<file path="config.mk">
export PLATFORM = asap7
export DESIGN_NAME = oven_entry_ctrl
export DESIGN_NICKNAME = d
export VERILOG_FILES = /design/src/rtl/oven_pkg.sv /design/src/rtl/oven_entry_ctrl_key_edge_sync.sv /design/src/rtl/oven_entry_ctrl.sv
export SDC_FILE = /design/constraint.sdc
export NUM_CORES = 1
export LEC_CHECK = 0
export BUFFER_PORTS_ARGS = -buffer_cell BUFx2_ASAP7_75t_R
export CORE_MARGIN = 2.5
export CORE_UTILIZATION = 41
export CORNER = BC
export DETAILED_ROUTE_END_ITERATION = 16
export HOLD_SLACK_MARGIN = 15.0
export PLACE_DENSITY = 0.67
export SYNTH_ARGS = -nofsm -noshare
export SYNTH_HDL_FRONTEND = slang
export SYNTH_SLANG_ARGS = --single-unit
</file>
<file path="constraint.sdc">
# times in ps, capacitances in fF
create_clock -name clk -period 610 [get_ports clk]
set_input_delay 91.5 -clock clk [delete_from_list [all_inputs] [get_ports clk]]
set_output_delay 91.5 -clock clk [all_outputs]
set_load 10 [all_outputs]
</file>
<file path="src/rtl/oven_pkg.sv">
// Shared types and constants for the oven keypad entry controller.
package oven_pkg;

    typedef enum logic [1:0] {
        ST_OFF  = 2'd0,
        ST_TEMP = 2'd1,
        ST_TIME = 2'd2,
        ST_RUN  = 2'd3
    } oven_state_e;

    typedef logic [3:0] bcd_digit_t;

    localparam int MIN_TEMP_DEF = 100;
    localparam int MAX_TEMP_DEF = 550;
    localparam int SEC_PER_MIN  = 60;

    function automatic int bcd_pair(input bcd_digit_t hi, input bcd_digit_t lo);
        return int'(hi) * 10 + int'(lo);
    endfunction

endpackage

</file>
<file path="src/rtl/oven_entry_ctrl_key_edge_sync.sv">
// Two-flop synchronizer with rising-edge detect for one keypad strobe.
// Only built when OVEN_ENTRY_KEYSYNC_EN is defined.
`ifdef OVEN_ENTRY_KEYSYNC_EN
module key_edge_sync (
    input  logic clk,
    input  logic reset,
    input  logic key_async,
    output logic key_pulse
);

    logic sync_q1;
    logic sync_q2;
    logic sync_prev;

    always_ff @(posedge clk or posedge reset) begin
        if (reset) begin
            sync_q1   <= 1'b0;
            sync_q2   <= 1'b0;
            sync_prev <= 1'b0;
        end else begin
            sync_q1   <= key_async;
            sync_q2   <= sync_q1;
            sync_prev <= sync_q2;
        end
    end

    // A held key yields exactly one pulse on its leading edge.
    assign key_pulse = sync_q2 & ~sync_prev;

endmodule
`endif

</file>
<file path="src/rtl/oven_entry_ctrl.sv">
// Keypad entry controller: BCD temperature and MM:SS time entry for the oven display.
// Define OVEN_ENTRY_KEYSYNC_EN to synchronize and edge-detect the key strobes.
//
// state   | meaning
// --------+--------------------------------------------------
// ST_OFF  | power low; fields wiped, waiting for power
// ST_TEMP | entering 3-digit target temperature
// ST_TIME | entering 4-digit MM:SS cook time
// ST_RUN  | both committed; outputs frozen until clear or power-off
module oven_entry_ctrl
    import oven_pkg::*;
#(
    parameter int MIN_TEMP = MIN_TEMP_DEF,
    parameter int MAX_TEMP = MAX_TEMP_DEF,
    parameter int TEMP_W   = 10,
    parameter int TIME_W   = 13
) (
    input  logic              clk,
    input  logic              reset,
    input  logic              power,
    input  logic              digit_valid,
    input  logic [3:0]        digit,
    input  logic              key_enter,
    input  logic              key_clear,
    output logic [TEMP_W-1:0] target_temp,
    output logic [TIME_W-1:0] target_time,
    output logic              tempInputDone,
    output logic              timeInputDone,
    output logic              entry_error
);

    logic       dig_stb;
    logic       ent_stb;
    logic       clr_stb;
    bcd_digit_t dig_val;

`ifdef OVEN_ENTRY_KEYSYNC_EN
    bcd_digit_t digit_d1;
    bcd_digit_t digit_d2;

    key_edge_sync u_sync_digit (
        .clk       (clk),
        .reset     (reset),
        .key_async (digit_valid),
        .key_pulse (dig_stb)
    );

    key_edge_sync u_sync_enter (
        .clk       (clk),
        .reset     (reset),
        .key_async (key_enter),
        .key_pulse (ent_stb)
    );

    key_edge_sync u_sync_clear (
        .clk       (clk),
        .reset     (reset),
        .key_async (key_clear),
        .key_pulse (clr_stb)
    );

    // Digit value travels alongside its strobe through the same two stages.
    always_ff @(posedge clk or posedge reset) begin
        if (reset) begin
            digit_d1 <= '0;
            digit_d2 <= '0;
        end else begin
            digit_d1 <= digit;
            digit_d2 <= digit_d1;
        end
    end

    assign dig_val = digit_d2;
`else
    assign dig_stb = digit_valid;
    assign ent_stb = key_enter;
    assign clr_stb = key_clear;
    assign dig_val = digit;
`endif

    oven_state_e state;
    oven_state_e state_next;

    bcd_digit_t t2, t1, t0;
    bcd_digit_t m1, m0, s1, s0;

    logic dig_ok;
    int   temp_value;
    int   time_value;
    logic temp_ok;
    logic time_ok;

    assign dig_ok     = dig_stb && (dig_val <= 4'd9);
    assign temp_value = int'(t2) * 100 + bcd_pair(t1, t0);
    assign time_value = bcd_pair(m1, m0) * SEC_PER_MIN + bcd_pair(s1, s0);
    assign temp_ok    = (temp_value >= MIN_TEMP) && (temp_value <= MAX_TEMP);
    assign time_ok    = (s1 <= 4'd5) && (|{m1, m0, s1, s0});

    logic wipe_fields;
    logic temp_zero;
    logic temp_shift;
    logic time_zero;
    logic time_shift;
    logic set_temp_done;
    logic set_time_done;
    logic clr_done;
    logic reject;

    always_ff @(posedge clk or posedge reset) begin
        if (reset) begin
            state <= ST_OFF;
        end else begin
            state <= state_next;
        end
    end

    always_comb begin
        state_next = state;
        if (!power) begin
            state_next = ST_OFF;
        end else begin
            case (state)
                ST_OFF:  state_next = ST_TEMP;
                ST_TEMP: if (!clr_stb && ent_stb && temp_ok) state_next = ST_TIME;
                ST_TIME: if (!clr_stb && ent_stb && time_ok) state_next = ST_RUN;
                ST_RUN:  if (clr_stb) state_next = ST_TEMP;
                default: state_next = ST_OFF;
            endcase
        end
    end

    // Key priority: clear beats enter beats digit; a digit alongside a key is dropped.
    always_comb begin
        wipe_fields   = 1'b0;
        temp_zero     = 1'b0;
        temp_shift    = 1'b0;
        time_zero     = 1'b0;
        time_shift    = 1'b0;
        set_temp_done = 1'b0;
        set_time_done = 1'b0;
        clr_done      = 1'b0;
        reject        = 1'b0;
        if (!power) begin
            wipe_fields = 1'b1;
            clr_done    = 1'b1;
        end else begin
            case (state)
                ST_TEMP: begin
                    if (clr_stb) begin
                        temp_zero = 1'b1;
                    end else if (ent_stb) begin
                        set_temp_done = temp_ok;
                        reject        = ~temp_ok;
                    end else if (dig_ok) begin
                        temp_shift = 1'b1;
                    end
                end
                ST_TIME: begin
                    if (clr_stb) begin
                        time_zero = 1'b1;
                    end else if (ent_stb) begin
                        set_time_done = time_ok;
                        reject        = ~time_ok;
                    end else if (dig_ok) begin
                        time_shift = 1'b1;
                    end
                end
                ST_RUN: begin
                    if (clr_stb) clr_done = 1'b1;
                end
                default: ;
            endcase
        end
    end

    always_ff @(posedge clk or posedge reset) begin
        if (reset) begin
            t2 <= '0;
            t1 <= '0;
            t0 <= '0;
        end else if (wipe_fields || temp_zero) begin
            t2 <= '0;
            t1 <= '0;
            t0 <= '0;
        end else if (temp_shift) begin
            t2 <= t1;
            t1 <= t0;
            t0 <= dig_val;
        end
    end

    always_ff @(posedge clk or posedge reset) begin
        if (reset) begin
            m1 <= '0;
            m0 <= '0;
            s1 <= '0;
            s0 <= '0;
        end else if (wipe_fields || time_zero) begin
            m1 <= '0;
            m0 <= '0;
            s1 <= '0;
            s0 <= '0;
        end else if (time_shift) begin
            m1 <= m0;
            m0 <= s1;
            s1 <= s0;
            s0 <= dig_val;
        end
    end

    always_ff @(posedge clk or posedge reset) begin
        if (reset) begin
            tempInputDone <= 1'b0;
            timeInputDone <= 1'b0;
            entry_error   <= 1'b0;
        end else begin
            entry_error <= reject;
            if (clr_done) begin
                tempInputDone <= 1'b0;
                timeInputDone <= 1'b0;
            end else begin
                if (set_temp_done) tempInputDone <= 1'b1;
                if (set_time_done) timeInputDone <= 1'b1;
            end
        end
    end

    // Binary outputs trail the BCD registers by one edge.
    always_ff @(posedge clk or posedge reset) begin
        if (reset) begin
            target_temp <= '0;
            target_time <= '0;
        end else begin
            target_temp <= TEMP_W'(temp_value);
            target_time <= TIME_W'(time_value);
        end
    end

endmodule
</file>
==> results of run 1 <==
## logic make-up (layout without fill, tap and decap cells)
kind of cell / Yosys count / count (layout) / share of synthesized area [%]
AOI/OAI and AO/OA: 122 / 122 / 21.2
xor gates and xnor gates: 44 / 44 / 11.0
adders and majority gates: 31 / 31 / 9.05
buffers and inverters: 108 / 131 / 9.34
DFF: 56 / 56 / 33.0
other: 1 / 56 / 0.0680
and+or+nand+nor: 112 / 112 / 16.3
## registers in the layout (all words and copies together), names as in the netlist
name and count:
s1 4, m0 4, target_time 13, t0 4
timeInputDone 1, tempInputDone 1, t2 4, m1 4
entry_error 1, state 2, s0 4, target_temp 10
t1 4
## per-layer routing
metal / up-vias / global-route usage, %
M7: - / 0
M6: 0 / 0
M5: 0 / 0.870
M4: 27 / 1.51
M3: 175 / 9.37
M2: 2331 / 9.39
M1: 1599 / -
## power by group
part           total (mW)  internal [mW]  switching, mW
Clock              0.0714         0.0243         0.0471
Combinational      0.0744         0.0264         0.0480
Sequential         0.0983         0.0914        0.00698
Total               0.244          0.142          0.102
## how the worst max path moves through the flow
stage,start,slack [ps],to
2_1_floorplan,m1[0],24,target_time[12]
3_3_place_gp,m0[1],29,target_time[12]
3_5_place_dp,m0[1],14,target_time[12]
4_1_cts,m0[1],10,target_time[12]
5_1_grt,m0[1],36,target_time[12]
6_report,m0[1],56,target_time[12]
## layout make-up
type                       instances  area [um^2]
clock buffer                       6        0.583
clock inverter                     2        0.175
inverter                          79         3.46
multi-input combinational        309         37.0
fill                             754         80.7
tap                               90         2.62
timing repair buffer              44         3.34
tie                               56         2.45
sequential                        56         21.2
## cells in the final DEF, fill, tap and decap left out, types with 10 or more instances in the layout
master,netlist,routed
NAND2x1,13,13
OR3x1,25,25
OA211x2,10,10
XNOR2x2,28,28
DFFASRHQNx1,56,56
FAx1,24,24
NOR2x1,19,19
AND2x2,14,14
XOR2x2,13,13
OAI21x1,27,27
AND3x1,15,15
INVx1,79,79
BUFx2,22,36
OA21x2,17,17
AO21x1,38,38
TIEHIx1,1,56
## worst register-to-register path: stages, from the launching register on
cell,delay [ps]
DFFASRHQNx1,58
OR2x2,24
FAx1,15
INVx1,13
FAx1,34
INVx1,25
AND2x2,28
OA21x2,20
AO22x1,19
AO21x1,24
FAx1,46
FAx1,66
INVx1,18
MAJx2,23
MAJx2,21
AO211x2,22
AND2x2,18
AO21x1,17
OAI21x1,8
AO221x1,22
XNOR2x2,21
==> impl_metrics.yaml, run 1 <==
placed_design:
  place_inst: 631
  dpl-instance-area_um2: 69.9
  port_buffers: 35
  hpwl_um: 856
  dp_slack_ps: 14.4
  gp_congestion: 0.500
global_routing:
  grt_max_degree: 57
  gr-usage-all-layers_pct: 4.39
  grt_pass1_wl_um: 1800
  grt_pass1_vias: 3774
  gr-total-overflow: 0
worst_hold_path:
  hp-class: "flop to flop"
  hp-start: "s0[0]"
  holdPathStages: 1
  worstHoldEndpoint: "target_time[0]"
worst_setup_path:
  start_kind: "flop"
  crit_chain: "OR2x2 > FAx1 > INVx1 > FAx1 > INVx1 > AND2x2 > OA21x2 > AO22x1 > AO21x1 > FAx1 > FAx1 > INVx1 > MAJx2 > MAJx2 > AO211x2 > AND2x2 > AO21x1 > OAI21x1 > AO221x1 > XNOR2x2"
  rr_startpoint: "m0[1]"
  worst-path-buf-inv: 3
  rr_worst_depth: 20
  required_ps: 643
  max_stage_delay_ps: 66
  worst-path-stages: 20
  timing.rr.end: "target_time[12]"
  cp_common_cell: "FAx1"
  endpoint_kind: "flop"
  cp_top_family: "adder cells"
  reg2reg_slack_ps: 56
  worst_path_max_delay_cell: "FAx1"
  crit_fanout: 6
  critical_path_class: "flop to flop"
  cp.arrival_ps: 587
drt:
  drt-m2-wl_um: 396
  m4WireLength_um: 87
  wl_per_cell_um: 1.70
  first_pass_iters: 2
  wirelength_um: 1090
  top_layer: "M5"
  dr_wl_m3_um: 590
  drc: 0
  viasPerCell: 6.44
  drt_iter0_markers: 83
  via_count: 4132
  ant_nets: 0
logic_synthesis:
  synth_seq_cells: 56
  synthesis.area_um2: 64.3
  synth_most_common_cell: "INVx1"
  yosys.area.top_type: "DFFASRHQNx1"
  syn_inst: 474
  synth_common_cells: "INVx1 (79), DFFASRHQNx1 (56), AO21x1 (38)"
  synthArstFlopShare_pct: 100
  seq_area_frac_synth_pct: 33.0
  synth_top_area_share_pct: 33.0
  synth_cell_type_count: 41
  ys_top_cells_by_area: "DFFASRHQNx1 (33%), FAx1 (7.6%), XNOR2x2 (7.0%)"
  ys_warn_count: 1
  syn_avg_cell_area_um2: 0.136
  synth_flop_cell: "DFFASRHQNx1"
cts:
  cts_tree: "built"
  cts.clk_slew.worst_paths_ps: 23
  htree_num_levels: 2
  clockRootBuffer: "BUFx4"
  cts.sink_count: 56
  clk_latency_ps: 46
  clock_path_buffers: 2
  cts_resized: 0
  hold_buffers: 0
  cts_setup_buffers: 0
  cts_inserted_buffers: 5
layout:
  antenna_cells: 0
  drive_gt1_share_pct: 28.4
  fin_util_pct: 46.8
  layout.cells.non_filler: 642
  nets: 585
  area.growth.synth_to_final_pct: 10.2
  fin_area_um2: 70.9
floorplan:
  start_util_pct: 42.4
  dieArea_um2: 307
  ios: 36
  fp.dieH_um: 17.5
  core_um2: 152
  rows: 45
  fp.dieW_um: 17.5
timing:
  fin_worst_skew_ps: 3.31
  period_minus_slack_ps: 554
  tns_ps: 0
  hold-worst-slack_ps: 40.5
  hold_violations: 0
  setup_viol: 0
  worst_slew_pin_slew_ps: 165
  rsz0062_at_grt: "false"
  slew_violations: 0
  finalCritPeriodShare_pct: 90.8
  layout_setup_ws_ps: 56.3
  max_freq_ghz: 1.81
  relSlewSlack_pct: 48.5
job:
  maxCapViolCount: 0
power:
  total_power_mw: 0.244
  p_leak_nw: 40.0
  ir_worst_vdd_mv: 1.31
  cellPowerDensity_nw_per_um2: 3440
status:
  outcome: "finished clean"
Power figures use the tool's default switching activity.
==> inputs of run 2 (changes only) <==
MAX_ROUTING_LAYER = M5   (was unset)
==> impl_metrics.yaml, run 2 (synthesis results as in run 1) <==
status:
  outcome: "finished clean"
drt:
  via_count: 4119
  ant_nets: 0
  first_pass_iters: 4
  wl_per_cell_um: 1.71
  drc: 0
  viasPerCell: 6.43
  drt_iter0_markers: 90
  wirelength_um: 1100
global_routing:
  grt_pass1_wl_um: 1830
  grt_max_degree: 57
  gr-usage-all-layers_pct: 5.78
  grt_pass1_vias: 3817
  gr-total-overflow: 0
layout:
  layout.cells.non_filler: 641
  n_fill_cell: 745
  area.growth.synth_to_final_pct: 10.1
  layout_commonest_cell: "INVx1"
  largest_register_ffs: 13
  drive_gt1_share_pct: 28.3
  nets: 584
  final_cell_mix: "INVx1 (79), DFFASRHQNx1 (56), TIEHIx1 (56)"
  fin_util_pct: 46.7
  fin_area_um2: 70.8
  reg_top3: "target_time x13, target_temp x10"
  regMostFlops: "target_time"
  antenna_cells: 0
worst_hold_path:
  holdPathStages: 1
  hp-class: "flop to flop"
  worstHoldEndpoint: "target_temp[0]"
  hp-start: "t0[0]"
timing:
  fin_worst_skew_ps: 3.18
  hold-worst-slack_ps: 39.9
  period_minus_slack_ps: 559
  hold_violations: 0
  slew_violations: 0
  finalCritPeriodShare_pct: 91.6
  rsz0062_at_grt: "false"
  layout_setup_ws_ps: 51.2
  worst_slew_pin_slew_ps: 134
  relSlewSlack_pct: 58.0
  setup_viol: 0
  tns_ps: 0
  max_freq_ghz: 1.79
cts:
  clockRootBuffer: "BUFx4"
  clock_path_buffers: 2
  clk_latency_ps: 46
  cts.clk_slew.worst_paths_ps: 23
  cts_resized: 0
  cts_tree: "built"
  cts_inserted_buffers: 5
  cts.sink_count: 56
  htree_num_levels: 2
  hold_buffers: 0
floorplan:
  dieArea_um2: 307
  fp.dieH_um: 17.5
  fp.dieW_um: 17.5
  core_um2: 152
  start_util_pct: 42.4
  rows: 45
  ios: 36
worst_setup_path:
  required_ps: 643
  critical_path_class: "flop to flop"
  crit_chain: "OR2x2 > FAx1 > INVx1 > FAx1 > INVx1 > AND2x2 > OA21x2 > AO22x1 > AO21x1 > FAx1 > FAx1 > FAx1 > INVx1 > FAx1 > INVx1 > AND2x2 > AND3x1 > XNOR2x2"
  cp.arrival_ps: 592
  start_kind: "flop"
  worst_path_max_delay_cell: "FAx1"
  cp_common_cell: "FAx1"
  endpoint_kind: "flop"
  max_stage_delay_ps: 69
  crit_fanout: 6
  rr_worst_depth: 18
  rr_startpoint: "m0[1]"
  reg2reg_slack_ps: 51
  timing.rr.end: "target_time[12]"
power:
  ir_worst_vdd_mv: 1.34
  p_leak_nw: 39.9
  total_power_mw: 0.244
  cellPowerDensity_nw_per_um2: 3440
placed_design:
  gp_congestion: 0.530
  place_inst: 631
  dpl-instance-area_um2: 69.9
  hpwl_um: 865
  port_buffers: 35
  dp_slack_ps: 16.6
job:
  maxCapViolCount: 0
[run 2: cell types whose count changed in the layout (fill, tap and decap cells not counted)]
cell   delta
BUFx3     -1
[run 2: report_power, final]
| group | total, mW | switching [mW] | internal, mW | leakage [nW] |
|---|---|---|---|---|
| Clock | 0.0711 | 0.0468 | 0.0243 | 0.554 |
| Combinational | 0.0743 | 0.0479 | 0.0263 | 33.6 |
| Sequential | 0.0984 | 0.00699 | 0.0914 | 5.71 |
[run 2: cell type report]
class	instances	area (um^2)	share of cell area, %
flip-flops and latches	56	21.2	30.0
clock buffers	6	0.583	0.824
inverters	79	3.46	4.88
tie cells	56	2.45	3.46
repair buffers	43	3.25	4.59
multi-input cells	309	37.0	52.3
clock inverters	2	0.175	0.247
well taps	90	2.62	3.71
[run 2: per-layer routing]
layer	vias to the layer above	wire length, um	GRT usage, %
M7	-	0	-
M6	0	0	-
M5	0	19	0.818
M4	26	76	1.47
M3	154	595	9.51
M2	2341	403	9.59
M1	1598	-	-
[run 2: worst max-delay path, delay by kind of cell, from the launching register on]
kind / cells / cell delay [ps]
flops: 1 / 58
fa+ha+maj: 6 / 244
xor+xnor: 1 / 23
compound gates: 3 / 62
simple gates: 4 / 92
buf+inv: 4 / 64
[run 2: worst max path at each step]
stage,from,to,slack [ps],depth (start not counted)
after floorplan,m1[0],target_time[12],24,19
after global placement,m0[1],target_time[12],29,17
after detailed placement,m0[1],target_time[12],17,17
after CTS,m0[1],target_time[12],11,17
after global routing,m0[1],target_time[12],27,18
final,m0[1],target_time[12],51,18
[run 2: timing repair]
item	4_1_cts	5_1_grt
hold endpoints to repair	0	0
setup endpoints to repair	0	3
setup buffers	0	2
==> inputs of run 3 (changes only) <==
CORE_ASPECT_RATIO = 1.75   (was unset)
SETUP_SLACK_MARGIN = 2.0   (was unset)
==> impl_metrics.yaml, run 3 (synthesis results as in run 1) <==
power:
  cellPowerDensity_nw_per_um2: 3540
  p_leak_nw: 40.1
  ir_worst_vdd_mv: 1.69
global_routing:
  gr-usage-all-layers_pct: 5.94
  gr-total-overflow: 0
  grt_pass1_vias: 4026
  grt_max_degree: 57
  grt_pass1_wl_um: 1890
drt:
  first_pass_iters: 4
  via_count: 4133
  drc: 0
  viasPerCell: 6.16
  ant_nets: 0
  drt_iter0_markers: 120
  wirelength_um: 1150
  wl_per_cell_um: 1.71
worst_setup_path:
  start_kind: "flop"
  endpoint_kind: "flop"
  cp.arrival_ps: 580
  required_ps: 643
  critical_path_class: "flop to flop"
  crit_fanout: 6
cts:
  clockRootBuffer: "BUFx4"
  cts_setup_buffers: 0
  cts_inserted_buffers: 5
  cts_tree: "built"
  clk_latency_ps: 46
  cts_resized: 0
  cts.sink_count: 56
  cts.clk_slew.worst_paths_ps: 24
  htree_num_levels: 2
  clock_path_buffers: 2
  hold_buffers: 0
layout:
  drive_gt1_share_pct: 28.3
  area.growth.synth_to_final_pct: 12.1
  fin_util_pct: 47.4
  largest_register_ffs: 13
  nets: 584
  regMostFlops: "target_time"
  reg_top3: "target_time x13, target_temp x10"
  antenna_cells: 0
  final_cell_mix: "INVx1 (79), DFFASRHQNx1 (56), TIEHIx1 (56)"
  layout_commonest_cell: "INVx1"
  fin_area_um2: 72.1
timing:
  layout_setup_ws_ps: 62.8
  rsz0062_at_grt: "false"
  fin_worst_skew_ps: 3.44
  setup_viol: 0
  hold-worst-slack_ps: 39.7
  slew_violations: 0
  max_freq_ghz: 1.83
  relSlewSlack_pct: 53.5
  worst_slew_pin_slew_ps: 149
  finalCritPeriodShare_pct: 89.7
  hold_violations: 0
  period_minus_slack_ps: 547
  tns_ps: 0
placed_design:
  hpwl_um: 939
  gp_congestion: 0.636
  port_buffers: 35
  dpl-instance-area_um2: 70.7
  dp_slack_ps: 16.1
floorplan:
  rows: 60
  core_um2: 152
  dieArea_um2: 312
  fp.dieH_um: 21.6
  fp.dieW_um: 14.5
  start_util_pct: 42.3
  ios: 36
job:
  maxCapViolCount: 0
worst_hold_path:
  hp-class: "flop to flop"
status:
  outcome: "finished clean"
run 3: cell count changes in the layout (fill, tap and decap cells not counted), sizes merged:
cell	previous run	this run
CKINVDC	0	1
INV	81	80
run 3: layout make-up:
type	count	area [um^2]
flip-flops and latches	56	21.2
tie cells	56	2.45
well taps	120	3.50
inverters	79	3.46
clock buffers	6	0.744
multi-input cells	309	37.0
repair buffers	43	3.25
clock inverters	2	0.423
fillers	819	80.1
run 3: worst max-delay path, cell delays in order, from the launching register on:
cell	delay (ps)
DFFASRHQNx1	58
OR2x2	24
FAx1	15
INVx1	13
FAx1	29
INVx1	23
AND2x2	26
OA21x2	20
AO22x1	19
AO21x1	23
FAx1	45
FAx1	67
INVx1	19
MAJx2	23
MAJx2	21
OA211x2	22
AND2x2	18
AO21x1	16
OAI21x1	8
AO221x1	22
XNOR2x2	21
run 3: report_power, final:
part           total (mW)  switching [mW]  leakage, nW  internal [mW]
sequential         0.0984         0.00704         5.71         0.0914
combinational      0.0745          0.0481         33.6         0.0263
clock              0.0820          0.0480        0.773         0.0340
run 3: worst paths after layout:
check | startpoint | to | slack [ps] | depth (start not counted)
hold / removal | s0[0] | target_time[0] | 40 | 1
setup / recovery | m0[1] | target_time[12] | 63 | 20
setup reg to reg | m0[1] | target_time[12] | 63 | 20
max in group asynchronous | reset | m0[0] | 498 | 3
min in group asynchronous | reset | target_temp[6] | 74 | 3
hold reg to reg | s0[0] | target_time[0] | 40 | 1
run 3: layer usage:
metal	vias to the layer above	share of wire (%)	track usage (%)	wire length [um]
M1	1597	-	-	-
M2	2350	28	7.29	327
M3	149	63	12.0	726
M4	37	4.4	0.906	51
M5	0	3.8	1.40	44
M6	0	0	-	0
M7	-	0	-	0
run 3: through the flow:
step | std cells | power (mW)
after global placement | 661 | 0.176
after global routing | 671 | 0.265
after detailed placement | 661 | 0.176
after floorplan | 529 | 0.166
after CTS | 669 | 0.258
final | 671 | 0.255
